<file path="src/rtl/reg_write_arbiter_if.sv">
// Writeback port bundle between the two write sources (ALU, load unit),
// the pipeline control signals and the register-file write port.
interface reg_write_arbiter_if #(
    parameter int DATA_WIDTH = 8,
    parameter int ADDR_WIDTH = 3
);
    logic                         A_VALID;
    logic [ADDR_WIDTH-1:0]        A_ADDR;
    logic [DATA_WIDTH-1:0]        A_DATA;
    logic                         A_READY;
    logic                         B_VALID;
    logic [ADDR_WIDTH-1:0]        B_ADDR;
    logic [DATA_WIDTH-1:0]        B_DATA;
    logic                         B_READY;
    logic                         STALL;
    logic                         FLUSH;
    logic                         WR_EN;
    logic [ADDR_WIDTH-1:0]        WR_ADDR;
    logic [DATA_WIDTH-1:0]        WR_DATA;
    logic [(2**ADDR_WIDTH)-1:0]   PENDING;

    // Sources and pipeline control side
    modport master (
        output A_VALID, A_ADDR, A_DATA, B_VALID, B_ADDR, B_DATA, STALL, FLUSH,
        input  A_READY, B_READY, WR_EN, WR_ADDR, WR_DATA, PENDING
    );

    // Arbiter side
    modport slave (
        input  A_VALID, A_ADDR, A_DATA, B_VALID, B_ADDR, B_DATA, STALL, FLUSH,
        output A_READY, B_READY, WR_EN, WR_ADDR, WR_DATA, PENDING
    );
endinterface

</file>
<file path="src/rtl/reg_write_arbiter.sv">
// Shares the single register-file write port between the ALU (A) and the
// load unit (B). One write is accepted per cycle into a one-entry commit
// stage, which drains to the register file on every non-stalled cycle.
module reg_write_arbiter #(
    parameter int DATA_WIDTH = 8,
    parameter int ADDR_WIDTH = 3,
    parameter bit FIXED_PRIO = 1'b0
) (
    input logic                CLK,
    input logic                RESET_N,
    reg_write_arbiter_if.slave bus
);
    localparam int MASK_WIDTH = 2 ** ADDR_WIDTH;

    typedef enum logic {
        SRC_A = 1'b0,
        SRC_B = 1'b1
    } src_e;

    logic                  stage_valid_r;
    logic [ADDR_WIDTH-1:0] stage_addr_r;
    logic [DATA_WIDTH-1:0] stage_data_r;
    src_e                  last_grant_r;

    logic                  space_s;
    logic                  grant_a_s;
    logic                  grant_b_s;
    logic                  accept_a_s;
    logic                  accept_b_s;
    logic [MASK_WIDTH-1:0] pending_s;

    // The stage can take a new write when it is empty or draining this cycle.
    assign space_s = ~stage_valid_r | ~bus.STALL;

    // Pick one requester; round-robin alternates against the last winner.
    always_comb begin
        grant_a_s = 1'b0;
        grant_b_s = 1'b0;
        case ({bus.A_VALID, bus.B_VALID})
            2'b10: grant_a_s = 1'b1;
            2'b01: grant_b_s = 1'b1;
            2'b11: begin
                if (FIXED_PRIO || (last_grant_r == SRC_B)) begin
                    grant_a_s = 1'b1;
                end else begin
                    grant_b_s = 1'b1;
                end
            end
            default: begin
                grant_a_s = 1'b0;
                grant_b_s = 1'b0;
            end
        endcase
    end

    // Ready is gated by reset so nothing looks accepted while held in reset.
    assign accept_a_s = grant_a_s & space_s & ~bus.FLUSH & RESET_N;
    assign accept_b_s = grant_b_s & space_s & ~bus.FLUSH & RESET_N;

    // One-hot decode of the destination held in the stage, for hazard checks.
    always_comb begin
        pending_s = {MASK_WIDTH{1'b0}};
        if (stage_valid_r) begin
            pending_s[stage_addr_r] = 1'b1;
        end else begin
            pending_s = {MASK_WIDTH{1'b0}};
        end
    end

    // Commit stage and round-robin history; flush wins over stall and accept.
    always_ff @(posedge CLK or negedge RESET_N) begin
        if (!RESET_N) begin
            stage_valid_r <= 1'b0;
            stage_addr_r  <= {ADDR_WIDTH{1'b0}};
            stage_data_r  <= {DATA_WIDTH{1'b0}};
            last_grant_r  <= SRC_B;
        end else if (bus.FLUSH) begin
            stage_valid_r <= 1'b0;
        end else if (accept_a_s) begin
            stage_valid_r <= 1'b1;
            stage_addr_r  <= bus.A_ADDR;
            stage_data_r  <= bus.A_DATA;
            last_grant_r  <= SRC_A;
        end else if (accept_b_s) begin
            stage_valid_r <= 1'b1;
            stage_addr_r  <= bus.B_ADDR;
            stage_data_r  <= bus.B_DATA;
            last_grant_r  <= SRC_B;
        end else if (!bus.STALL) begin
            stage_valid_r <= 1'b0;
        end else begin
            stage_valid_r <= stage_valid_r;
        end
    end

    assign bus.A_READY = accept_a_s;
    assign bus.B_READY = accept_b_s;
    assign bus.WR_EN   = stage_valid_r & ~bus.STALL;
    assign bus.WR_ADDR = stage_addr_r;
    assign bus.WR_DATA = stage_data_r;
    assign bus.PENDING = pending_s;
endmodule
</file>
<file path="src/flat_wrapper.sv">
// flat-port wrapper written by rule: the top's interface ports become plain ports
module reg_write_arbiter_flat 
#(
    parameter int DATA_WIDTH = 8,
    parameter int ADDR_WIDTH = 3,
    parameter bit FIXED_PRIO = 1'b0
)
  (CLK, RESET_N, bus_A_VALID, bus_A_ADDR, bus_A_DATA, bus_B_VALID, bus_B_ADDR, bus_B_DATA, bus_STALL, bus_FLUSH, bus_A_READY, bus_B_READY, bus_WR_EN, bus_WR_ADDR, bus_WR_DATA, bus_PENDING);
  reg_write_arbiter_if #(.DATA_WIDTH(DATA_WIDTH), .ADDR_WIDTH(ADDR_WIDTH)) bus_i ();
  input logic CLK;
  input logic RESET_N;
  input wire logic [$bits(bus_i.A_VALID)-1:0] bus_A_VALID;
  input wire logic [$bits(bus_i.A_ADDR)-1:0] bus_A_ADDR;
  input wire logic [$bits(bus_i.A_DATA)-1:0] bus_A_DATA;
  input wire logic [$bits(bus_i.B_VALID)-1:0] bus_B_VALID;
  input wire logic [$bits(bus_i.B_ADDR)-1:0] bus_B_ADDR;
  input wire logic [$bits(bus_i.B_DATA)-1:0] bus_B_DATA;
  input wire logic [$bits(bus_i.STALL)-1:0] bus_STALL;
  input wire logic [$bits(bus_i.FLUSH)-1:0] bus_FLUSH;
  output wire logic [$bits(bus_i.A_READY)-1:0] bus_A_READY;
  output wire logic [$bits(bus_i.B_READY)-1:0] bus_B_READY;
  output wire logic [$bits(bus_i.WR_EN)-1:0] bus_WR_EN;
  output wire logic [$bits(bus_i.WR_ADDR)-1:0] bus_WR_ADDR;
  output wire logic [$bits(bus_i.WR_DATA)-1:0] bus_WR_DATA;
  output wire logic [$bits(bus_i.PENDING)-1:0] bus_PENDING;
  assign bus_i.A_VALID = bus_A_VALID;
  assign bus_i.A_ADDR = bus_A_ADDR;
  assign bus_i.A_DATA = bus_A_DATA;
  assign bus_i.B_VALID = bus_B_VALID;
  assign bus_i.B_ADDR = bus_B_ADDR;
  assign bus_i.B_DATA = bus_B_DATA;
  assign bus_i.STALL = bus_STALL;
  assign bus_i.FLUSH = bus_FLUSH;
  assign bus_A_READY = bus_i.A_READY;
  assign bus_B_READY = bus_i.B_READY;
  assign bus_WR_EN = bus_i.WR_EN;
  assign bus_WR_ADDR = bus_i.WR_ADDR;
  assign bus_WR_DATA = bus_i.WR_DATA;
  assign bus_PENDING = bus_i.PENDING;
  reg_write_arbiter #(.DATA_WIDTH(DATA_WIDTH), .ADDR_WIDTH(ADDR_WIDTH), .FIXED_PRIO(FIXED_PRIO)) u_core (.CLK(CLK), .RESET_N(RESET_N), .bus(bus_i));
endmodule
</file>
<file path="config.mk">
export PLATFORM = ihp-sg13g2
export DESIGN_NAME = reg_write_arbiter_flat
export DESIGN_NICKNAME = d
export VERILOG_FILES = /design/src/rtl/reg_write_arbiter_if.sv /design/src/rtl/reg_write_arbiter.sv /design/src/flat_wrapper.sv
export SDC_FILE = /design/constraint.sdc
export NUM_CORES = 1
export LEC_CHECK = 0
export BUFFER_PORTS_ARGS = -buffer_cell sg13g2_buf_2
export CORE_AREA = 24 24 87 90
export DETAILED_ROUTE_END_ITERATION = 10
export DIE_AREA = 0 0 111 114
export PLACE_DENSITY = 0.67
export SLEW_MARGIN = 20
export SYNTH_ARGS = -nofsm -noshare
export SYNTH_HDL_FRONTEND = slang
export SYNTH_SLANG_ARGS = --single-unit
</file>
<file path="constraint.sdc">
create_clock -name CLK -period 0.8 [get_ports CLK]
set_input_delay 0.08 -clock CLK [delete_from_list [all_inputs] [get_ports CLK]]
set_output_delay 0.08 -clock CLK [all_outputs]
set_load 0.05 [all_outputs]
</file>
==> metrics.cfg, run 1 <==
[critical_path]
path_depth = 5
slowest_delay_ns = 0.22
r2r-end = u_core.bus.WR_DATA[7]
rr_worst_depth = 6
crit_slowest_cell = dfrbpq_2
setup.worst_path.end_class = primary output
path_max_fanout = 3
crit_chain = buf_8 > nand2_2 > buf_4 > nor2_2 > buf_8
r2r_slack_ns = -0.05
cp-start-kind = register
crit_family = buffers and inverters
r2r_start = u_core.last_grant_r
cpMostUsedCell = buf_8
critPathKind = reg2out
worst-path-buf-inv = 3
required_ns = 0.72
arrival_ns = 0.81

[clock_tree]
htreeDepth = 1
path_clk_slew_ns = 0.08
cts-root-buf = buf_2
cts_buffers = 3
insertion_delay_ns = 0.18
cts_tree = built
cts.sinks = 13
cts_hold_repair.buffers = 0
ctsLongestPathBuffers = 2

[floorplan]
core.rowCount = 16
ios = 50
start_util_pct = 35.2
die-height_um = 114
nWellTaps = 0
die_w_um = 111
die-area_mm2 = 0.0127
coreArea_mm2 = 0.00380

[detailed_routing]
routed_wl_mm = 4.56
via_per_inst = 5.22
drc_errors = 0
dr_total_vias = 856
drt-metal2-wl_mm = 2.71
wl_metal4_um = 44
dr.first_iter.drc_count = 52
routedWlPerCell_um = 27.8
ant_nets = 0
wl_metal3_mm = 1.80
firstDrtPassIters = 4

[placement]
place_inst = 148
dp_slack_ns = -0.0381
gp_congestion = 0.547
io_buffer_count = 49
hpwl_mm = 3.61
placed_cell_area_mm2 = 0.00187

[yosys]
synth.yosys.seq_area_share_pct = 47.6
synth_area_mm2 = 0.00134
syn_inst = 90
synthDistinctLibCells = 17
syn_nets = 118
syn_avg_cell_area_um2 = 14.9
synth_seq_cells = 13
yosys_warnings = 1

[power]
pwr_density_cell_mw_per_mm2 = 928
total_leakage_power_nw = 115
irDropWorstVdd_uv = 6470

[min_path]
hp-start = bus_FLUSH
min_to = u_core.stage_valid_r
hold_path.class = in2reg
holdPathStages = 2

[grt]
grt_max_degree = 9
grt_pass1_wl_mm = 6.78
first_global_vias = 944
antenna_found_initial = 0
track_usage_pct = 5.10
grt-ovfl-total = 0

[sta]
period_minus_slack_ns = 0.893
slew_violations = 0
setup-violations-final = 18
worst_slew_pin_slew_ns = 0.222
slew_headroom_pct = 91.2
fmax_ghz = 1.12
hold_violations = 0
drv_fanout = 0
fin_worst_skew_ns = 0.000415
rsz0062_at_grt = true
setup_ws_ns = -0.0930
post-route-period-util_pct = 112

[finish]
area_delta_synth_final_pct = 68.7
post-route-util_pct = 59.3
fin_area_mm2 = 0.00226
fillers = 218
n_antenna_cell = 0
final_cell_mix = buf_2, o21ai_1, buf_8, buf_1
nNetsFinal = 193
drive_gt1_share_pct = 54.9
fin_cells = 164
final_common_cell = buf_2

[outcome]
violations = setup timing
status = finished with violations

[run]
maxCapViolCount = 0

-- worst reg2reg max path: stages (launching register included) --
cell	delay, ns
dfrbpq_2	0.22
nand2b_2	0.10
nand2_2	0.07
buf_1	0.09
buf_8	0.09
o21ai_1	0.10
a22oi_1	0.07
-- stage by stage --
step                TNS, ns  power, mW  hold WS (ns)
finish               -0.964       2.09        0.0512
global route          -2.00       2.20        0.0468
CTS                  -0.780       2.03        0.0481
detailed placement  -0.0856       1.73         0.246
global placement          0       1.72         0.250
floorplan            -0.556       1.49         0.161
-- synth_stat cells --
| cell type | number | area share (%) |
|---|---|---|
| a22oi_1 | 11 | 8.9 |
| and2_2 | 1 | 0.81 |
| and3_1 | 1 | 0.95 |
| buf_1 | 2 | 1.1 |
| buf_2 | 2 | 1.4 |
| buf_4 | 1 | 1.1 |
| dfrbpq_1 | 13 | 48 |
| inv_1 | 12 | 4.9 |
| nand2_1 | 8 | 4.3 |
| nand2_2 | 1 | 0.81 |
| nand2b_1 | 1 | 0.68 |
| nand3b_1 | 11 | 10 |
| nor2_1 | 7 | 3.8 |
| nor2b_1 | 1 | 0.68 |
| nor2b_2 | 1 | 0.95 |
| nor3_1 | 2 | 1.4 |
| o21ai_1 | 15 | 10 |
-- power breakdown --
part	internal (mW)	total, mW	switching (mW)
Combinational	0.310	0.784	0.474
Sequential	1.02	1.08	0.0630
Clock	0.0796	0.225	0.145
-- area by class of cell --
| class | instances | area (µm²) | share of cell area, % |
|---|---|---|---|
| sequential | 13 | 646 | 28.6 |
| multi-input combinational | 60 | 648 | 28.7 |
| timing repair buffer | 75 | 860 | 38.1 |
| clock inverter | 1 | 5.44 | 0.241 |
| clock buffer | 3 | 27.2 | 1.21 |
| inverter | 12 | 68.9 | 3.06 |
-- registers in the layout, summed over array words and instances, names as in the netlist --
register and flops:
u_core.bus.WR_DATA 8, u_core.bus.WR_ADDR 3, u_core.last_grant_r 1, u_core.stage_valid_r 1
-- repair_timing --
item / in CTS / in global routing
endpoints found under the setup margin: 21 / 24
gates resized for setup: 31 / 25
endpoints found under the hold margin: 0 / 0
pin swaps: 7 / 14
cloned: 0 / 0
setup buffers: 11 / 6
-- metal layers --
metal	GRT usage, %	share of wire (%)
Metal2	14.4	59
Metal3	7.05	40
Metal4	0	0.97
Metal5	0	0
-- worst max-delay path by stage --
| stage | end | startpoint |
|---|---|---|
| 6_report | bus_PENDING[7] | u_core.stage_valid_r |
| 3_3_place_gp | u_core.bus.WR_DATA[3] | RESET_N |
| 3_5_place_dp | u_core.bus.WR_DATA[4] | u_core.last_grant_r |
| 4_1_cts | bus_PENDING[1] | u_core.stage_valid_r |
| 2_1_floorplan | bus_PENDING[7] | u_core.bus.WR_ADDR[2] |
| 5_1_grt | bus_B_READY | u_core.last_grant_r |
-- kinds of logic (layout without fill, tap and decap cells) --
kind of cell    count (synthesis)  in the layout  share of synthesized area [%]
flops                          13             13                           47.6
compound gates                 26             26                           19.1
simple gates                   34             34                           24.8
buf+inv                        17             91                           8.42
Power figures use the tool's default switching activity.
==> run 2: changes to the inputs <==
--- a/config.mk
+++ b/config.mk
@@ -7,6 +7,7 @@
 export LEC_CHECK = 0
 export BUFFER_PORTS_ARGS = -buffer_cell sg13g2_buf_2
 export CORE_AREA = 24 24 87 90
+export CTS_BUF_LIST = sg13g2_buf_16
 export DETAILED_ROUTE_END_ITERATION = 10
 export DIE_AREA = 0 0 111 114
 export PLACE_DENSITY = 0.67
==> run 2 against run 1 <==
The flow still finishes with violations (setup timing). Critical path depth unchanged. Clock skew about the same. Sequential share of layout area down 0.81 points. Routed wire length decreased by 0.92%.
==> metrics.cfg, run 2 (same netlist as run 1, synthesis figures left out) <==
[outcome]
status = finished with violations
violations = setup timing

[power]
pwr_density_cell_mw_per_mm2 = 1120  ; +20%
total_leakage_power_nw = 113  ; -1.3%
irDropWorstVdd_uv = 8300  ; +28%

[finish]
largest_register_ffs = 8  ; unchanged
final_common_cell = buf_2
area_delta_synth_final_pct = 73.5
nNetsFinal = 191  ; -1.0%
fillers = 213  ; -2.3%
drive_gt1_share_pct = 53.1  ; -1.8 points
multi_input_area_um2 = 650  ; +0.28%
regArea_um2 = 646  ; unchanged
final_cell_mix = buf_2, o21ai_1, buf_1, inv_1, buf_8
n_antenna_cell = 0  ; unchanged

[floorplan]
die-height_um = 114  ; unchanged
nWellTaps = 0  ; unchanged
core.rowCount = 16  ; unchanged
die_w_um = 111  ; unchanged
die-area_mm2 = 0.0127  ; unchanged
start_util_pct = 35.2  ; unchanged
ios = 50  ; unchanged
coreArea_mm2 = 0.00380  ; unchanged

[critical_path]
cpMostUsedCell = buf_8
worst-path-buf-inv = 3  ; unchanged
crit_chain = buf_8 > nand2_2 > buf_8 > nor2_2 > buf_8
critPathKind = reg2out
rr_worst_depth = 5  ; -1
cp-start-kind = register
path_depth = 5  ; unchanged
r2r-end = u_core.bus.WR_DATA[3]
arrival_ns = 0.74  ; -0.07 ns
path_max_fanout = 3  ; unchanged
slowest_delay_ns = 0.19  ; -0.03 ns
r2r_start = u_core.stage_valid_r
crit_slowest_cell = dfrbpq_2
crit_family = buffers and inverters
r2r_slack_ns = 0.02  ; +0.07 ns
required_ns = 0.72  ; about the same
setup.worst_path.end_class = primary output

[sta]
whs_ns = 0.119  ; +0.0678 ns
slew_headroom_pct = 90.9  ; -0.22 points
setup_ws_ns = -0.0226  ; +0.0704 ns
post-route-period-util_pct = 103  ; -8.8 points
fin_worst_skew_ns = 0.000417  ; +0.00000182 ns
rsz0062_at_grt = true
drv_fanout = 0  ; unchanged
worst_slew_pin_slew_ns = 0.227  ; +0.00561 ns
slew_violations = 0  ; unchanged
fin_setup_tns_ns = -0.0471  ; +0.917 ns
period_minus_slack_ns = 0.823  ; -0.0704 ns
hold_violations = 0  ; unchanged
fmax_ghz = 1.22  ; +8.6%
setup-violations-final = 3  ; -15

[detailed_routing]
drc_errors = 0  ; unchanged
routedWlPerCell_um = 27.9  ; +0.30%
ant_nets = 0  ; unchanged
dr.first_iter.drc_count = 58  ; +12%
dr_total_vias = 861  ; +0.58%
routed_wl_mm = 4.52  ; -0.92%
firstDrtPassIters = 4  ; unchanged
via_per_inst = 5.31  ; +1.8%

[clock_tree]
cts_hold_repair.buffers = 0  ; unchanged
insertion_delay_ns = 0.12  ; -0.06 ns
cts_tree = built
cts.sinks = 13  ; unchanged
ctsLongestPathBuffers = 2  ; unchanged
path_clk_slew_ns = 0.02  ; -0.06 ns
htreeDepth = 1  ; unchanged
cts-root-buf = buf_16
cts_buffers = 3  ; unchanged

[grt]
track_usage_pct = 5.06  ; -0.041 points
grt_pass1_wl_mm = 6.62  ; -2.2%
first_global_vias = 926  ; -1.9%
grt_max_degree = 9  ; unchanged
antenna_found_initial = 0  ; unchanged
grt-ovfl-total = 0  ; unchanged

[min_path]
holdPathStages = 2  ; unchanged
min_to = u_core.stage_valid_r
hold_path.class = in2reg
hp-start = bus_FLUSH

[placement]
io_buffer_count = 49  ; unchanged
gp_congestion = 0.547  ; unchanged
hpwl_mm = 3.61  ; unchanged

[run]
maxCapViolCount = 0  ; unchanged

[run 2: per-layer routing]
layer	wire length (µm)	part of all wire, %	GRT usage, %	vias up
Metal1	-	-	-	465
Metal2	2670	59	14.1	386
Metal3	1790	40	7.10	10
Metal4	55	1.2	0	0
Metal5	0	0	0	-
[run 2: how the worst max path moves through the flow]
stage	from	endpoint
2_1_floorplan	u_core.bus.WR_ADDR[2]	bus_PENDING[7]
6_report	u_core.stage_valid_r	bus_PENDING[7]
5_1_grt	u_core.stage_valid_r	bus_PENDING[7]
4_1_cts	u_core.stage_valid_r	bus_PENDING[1]
3_3_place_gp	RESET_N	u_core.bus.WR_DATA[3]
3_5_place_dp	u_core.last_grant_r	u_core.bus.WR_DATA[4]
[run 2: repair_timing]
action | CTS | global route
pin swaps | 3 | 18
resized for setup | 26 | 20
setup buffers | 6 | 5
gates cloned | 0 | 0
setup endpoints to repair | 16 | 22
[run 2: cell type report]
cell class / instances / area share [%]
clock inverters: 1 / 0.235
clock buffers: 3 / 5.86
repair buffers: 73 / 35.2
multi-input cells: 60 / 28.0
inverters: 12 / 2.89
flip-flops and latches: 13 / 27.8
[run 2: worst register-to-register path, stage by stage, from the launching register on]
cell      delay [ns]
dfrbpq_2        0.19
nand2_2         0.06
and2_2          0.10
o21ai_1         0.07
buf_2           0.14
a22oi_1         0.08
[run 2: power breakdown]
| part | internal (mW) | total [mW] | switching (mW) |
|---|---|---|---|
| sequential | 1.03 | 1.10 | 0.0660 |
| clock | 0.550 | 0.750 | 0.200 |
| combinational | 0.283 | 0.745 | 0.462 |
[run 2: per-stage QoR]
step           std cells  total power, mW  instance area, µm²  utilization, %  worst slack, ns
2_1_floorplan         90             1.49                1360               -          -0.0988
3_3_place_gp         148             1.72                1870            49.0          0.00925
3_5_place_dp         148             1.73                1870            49.0          -0.0381
4_1_cts              158             2.55                2190            57.6          -0.0225
5_1_grt              162             2.70                2320            61.0          -0.0539
6_report             162             2.59                2320            61.0          -0.0226
==> run 3: changes to the inputs <==
--- a/config.mk
+++ b/config.mk
@@ -11,6 +11,7 @@
 export DETAILED_ROUTE_END_ITERATION = 10
 export DIE_AREA = 0 0 111 114
 export PLACE_DENSITY = 0.67
+export REMOVE_ABC_BUFFERS = 1
 export SLEW_MARGIN = 20
 export SYNTH_ARGS = -nofsm -noshare
 export SYNTH_HDL_FRONTEND = slang
==> run 3 against run 2 <==
The run still ends with setup timing unresolved. Sequential power about the same. Combinational power decreased by 0.5%. Non-clock buffer count decreased by 5. Global-route usage decreased by 0.25 points. Utilization decreased by 1.0 points. Routed wire length increased by 1.3%. Hold slack got worse by 0.0024 ns. Count of clock-buffer cells in the layout unchanged. Register-to-register slack got worse by 0.03 ns. Fmax increased by 0.74%. Clock skew increased by 0.0013 ns. Clock power decreased by 2%.
==> metrics.cfg, run 3 (same netlist as run 1, synthesis figures left out) <==
[finish]
area_delta_synth_final_pct = 70.6
nNetsFinal = 186  ; -2.6%
n_antenna_cell = 0  ; unchanged
fin_cells = 157  ; -3.1%
fillers = 205  ; -3.8%
largest_register_ffs = 8  ; unchanged
final_cell_mix = buf_2, o21ai_1, buf_8, buf_1, inv_1
final_common_cell = buf_2
drive_gt1_share_pct = 51.0  ; -2.1 points

[detailed_routing]
firstDrtPassIters = 4  ; unchanged
dr.first_iter.drc_count = 56  ; -3.4%
wl_metal4_um = 109  ; +98%
routed_wl_mm = 4.57  ; +1.3%
routedWlPerCell_um = 29.1  ; +4.5%
ant_nets = 0  ; unchanged
drc_errors = 0  ; unchanged
via_per_inst = 5.57  ; +4.9%
wl_metal3_mm = 1.63  ; -9.3%
dr_total_vias = 875  ; +1.6%
drt-metal2-wl_mm = 2.84  ; +6.5%

[floorplan]
die_w_um = 111  ; unchanged
start_util_pct = 35.2  ; unchanged
coreArea_mm2 = 0.00380  ; unchanged
die-area_mm2 = 0.0127  ; unchanged
die-height_um = 114  ; unchanged
core.rowCount = 16  ; unchanged
ios = 50  ; unchanged
nWellTaps = 0  ; unchanged

[power]
power.total_mw = 2.57  ; -0.93%
irDropWorstVdd_uv = 12000  ; +44%
total_leakage_power_nw = 118  ; +3.7%
pwr_density_cell_mw_per_mm2 = 1130  ; +0.81%

[grt]
grt-ovfl-total = 0  ; unchanged
grt_pass1_wl_mm = 6.35  ; -4.1%
track_usage_pct = 4.81  ; -0.25 points
antenna_found_initial = 0  ; unchanged
first_global_vias = 836  ; -9.7%
grt_max_degree = 9  ; unchanged

[sta]
setup-violations-final = 6  ; +3
worst_slew_pin_slew_ns = 0.214  ; -0.0132 ns
drv_fanout = 0  ; unchanged
rsz0062_at_grt = true
slew_violations = 0  ; unchanged
fin_worst_skew_ns = 0.00168  ; +0.00126 ns
slew_headroom_pct = 91.5  ; +0.53 points
post-route-period-util_pct = 102  ; -0.76 points
setup_ws_ns = -0.0165  ; +0.00607 ns
period_minus_slack_ns = 0.816  ; -0.00607 ns
fin_setup_tns_ns = -0.0704  ; -0.0233 ns
fmax_ghz = 1.22  ; +0.74%
hold_violations = 0  ; unchanged

[critical_path]
required_ns = 0.72  ; about the same
path_max_fanout = 4  ; +1
rr_worst_depth = 6  ; +1
setup.worst_path.end_class = primary output
arrival_ns = 0.74  ; about the same
critPathKind = reg2out
cp-start-kind = register
r2r_slack_ns = -0.01  ; -0.03 ns
r2r_start = u_core.last_grant_r
r2r-end = u_core.bus.WR_DATA[6]

[clock_tree]
path_clk_slew_ns = 0.02  ; about the same
cts_buffers = 3  ; unchanged
cts-root-buf = buf_16
insertion_delay_ns = 0.12  ; about the same
cts_hold_repair.buffers = 0  ; unchanged
htreeDepth = 1  ; unchanged
cts_tree = built
ctsLongestPathBuffers = 2  ; unchanged
cts.sinks = 13  ; unchanged

[placement]
io_buffer_count = 49  ; unchanged
gp_congestion = 0.575  ; +5.3%
hpwl_mm = 3.61  ; about the same
place_inst = 147  ; -0.68%

[min_path]
hold_path.class = in2reg
min_to = u_core.stage_valid_r
hp-start = bus_FLUSH
holdPathStages = 2  ; unchanged

[outcome]
violations = setup timing
status = finished with violations

[run]
maxCapViolCount = 0  ; unchanged

run 3: routing by layer:
layer   vias up  global-route usage, %  share of wire (%)
Metal4        0                      0                2.4
Metal1      454                      -                  -
Metal5        -                      0                  0
Metal3       27                   6.31                 36
Metal2      394                   14.0                 62
run 3: critical path: stages, from the launching register on:
cell and delay [ns]:
dfrbpq_2 0.19, buf_8 0.08, nand2_2 0.09, nor3_2 0.13, buf_8 0.12
run 3: timing repair:
action | in CTS | in global routing
setup endpoints to repair | 12 | 22
gates resized for setup | 23 | 23
setup buffers | 1 | 5
pin swaps | 1 | 14
run 3: final cells by class:
class	count	area (µm²)	share of cell area (%)
timing repair buffer	68	782	34.3
clock buffer	3	136	5.97
inverter	12	67.1	2.94
multi-input combinational	60	646	28.3
sequential	13	644	28.2
clock inverter	1	5.44	0.239
run 3: through the flow:
stage | instance area, µm² | hold WS, ns | util, % | worst slack [ns]
after floorplan | 1290 | 0.161 | - | -0.251
after global placement | 1840 | 0.252 | 48.4 | 0.0394
after detailed placement | 1840 | 0.244 | 48.4 | -0.00272
after CTS | 2120 | 0.113 | 55.9 | -0.0269
after global routing | 2280 | 0.131 | 60.0 | -0.0601
final | 2280 | 0.117 | 60.0 | -0.0165
run 3: how the worst max path moves through the flow:
stage,from,cells past startpoint,to
global placement,u_core.last_grant_r,5,u_core.bus.WR_DATA[4]
CTS,u_core.stage_valid_r,4,bus_PENDING[2]
detailed placement,RESET_N,6,u_core.bus.WR_DATA[2]
finish,u_core.stage_valid_r,4,bus_PENDING[1]
global route,u_core.stage_valid_r,4,bus_PENDING[0]
floorplan,u_core.bus.WR_ADDR[0],2,bus_PENDING[1]
run 3: power breakdown:
part | total, mW | switching (mW) | internal [mW]
sequential | 1.10 | 0.0641 | 1.03
combinational | 0.741 | 0.460 | 0.281
clock | 0.734 | 0.184 | 0.549
total | 2.57 | 0.708 | 1.86
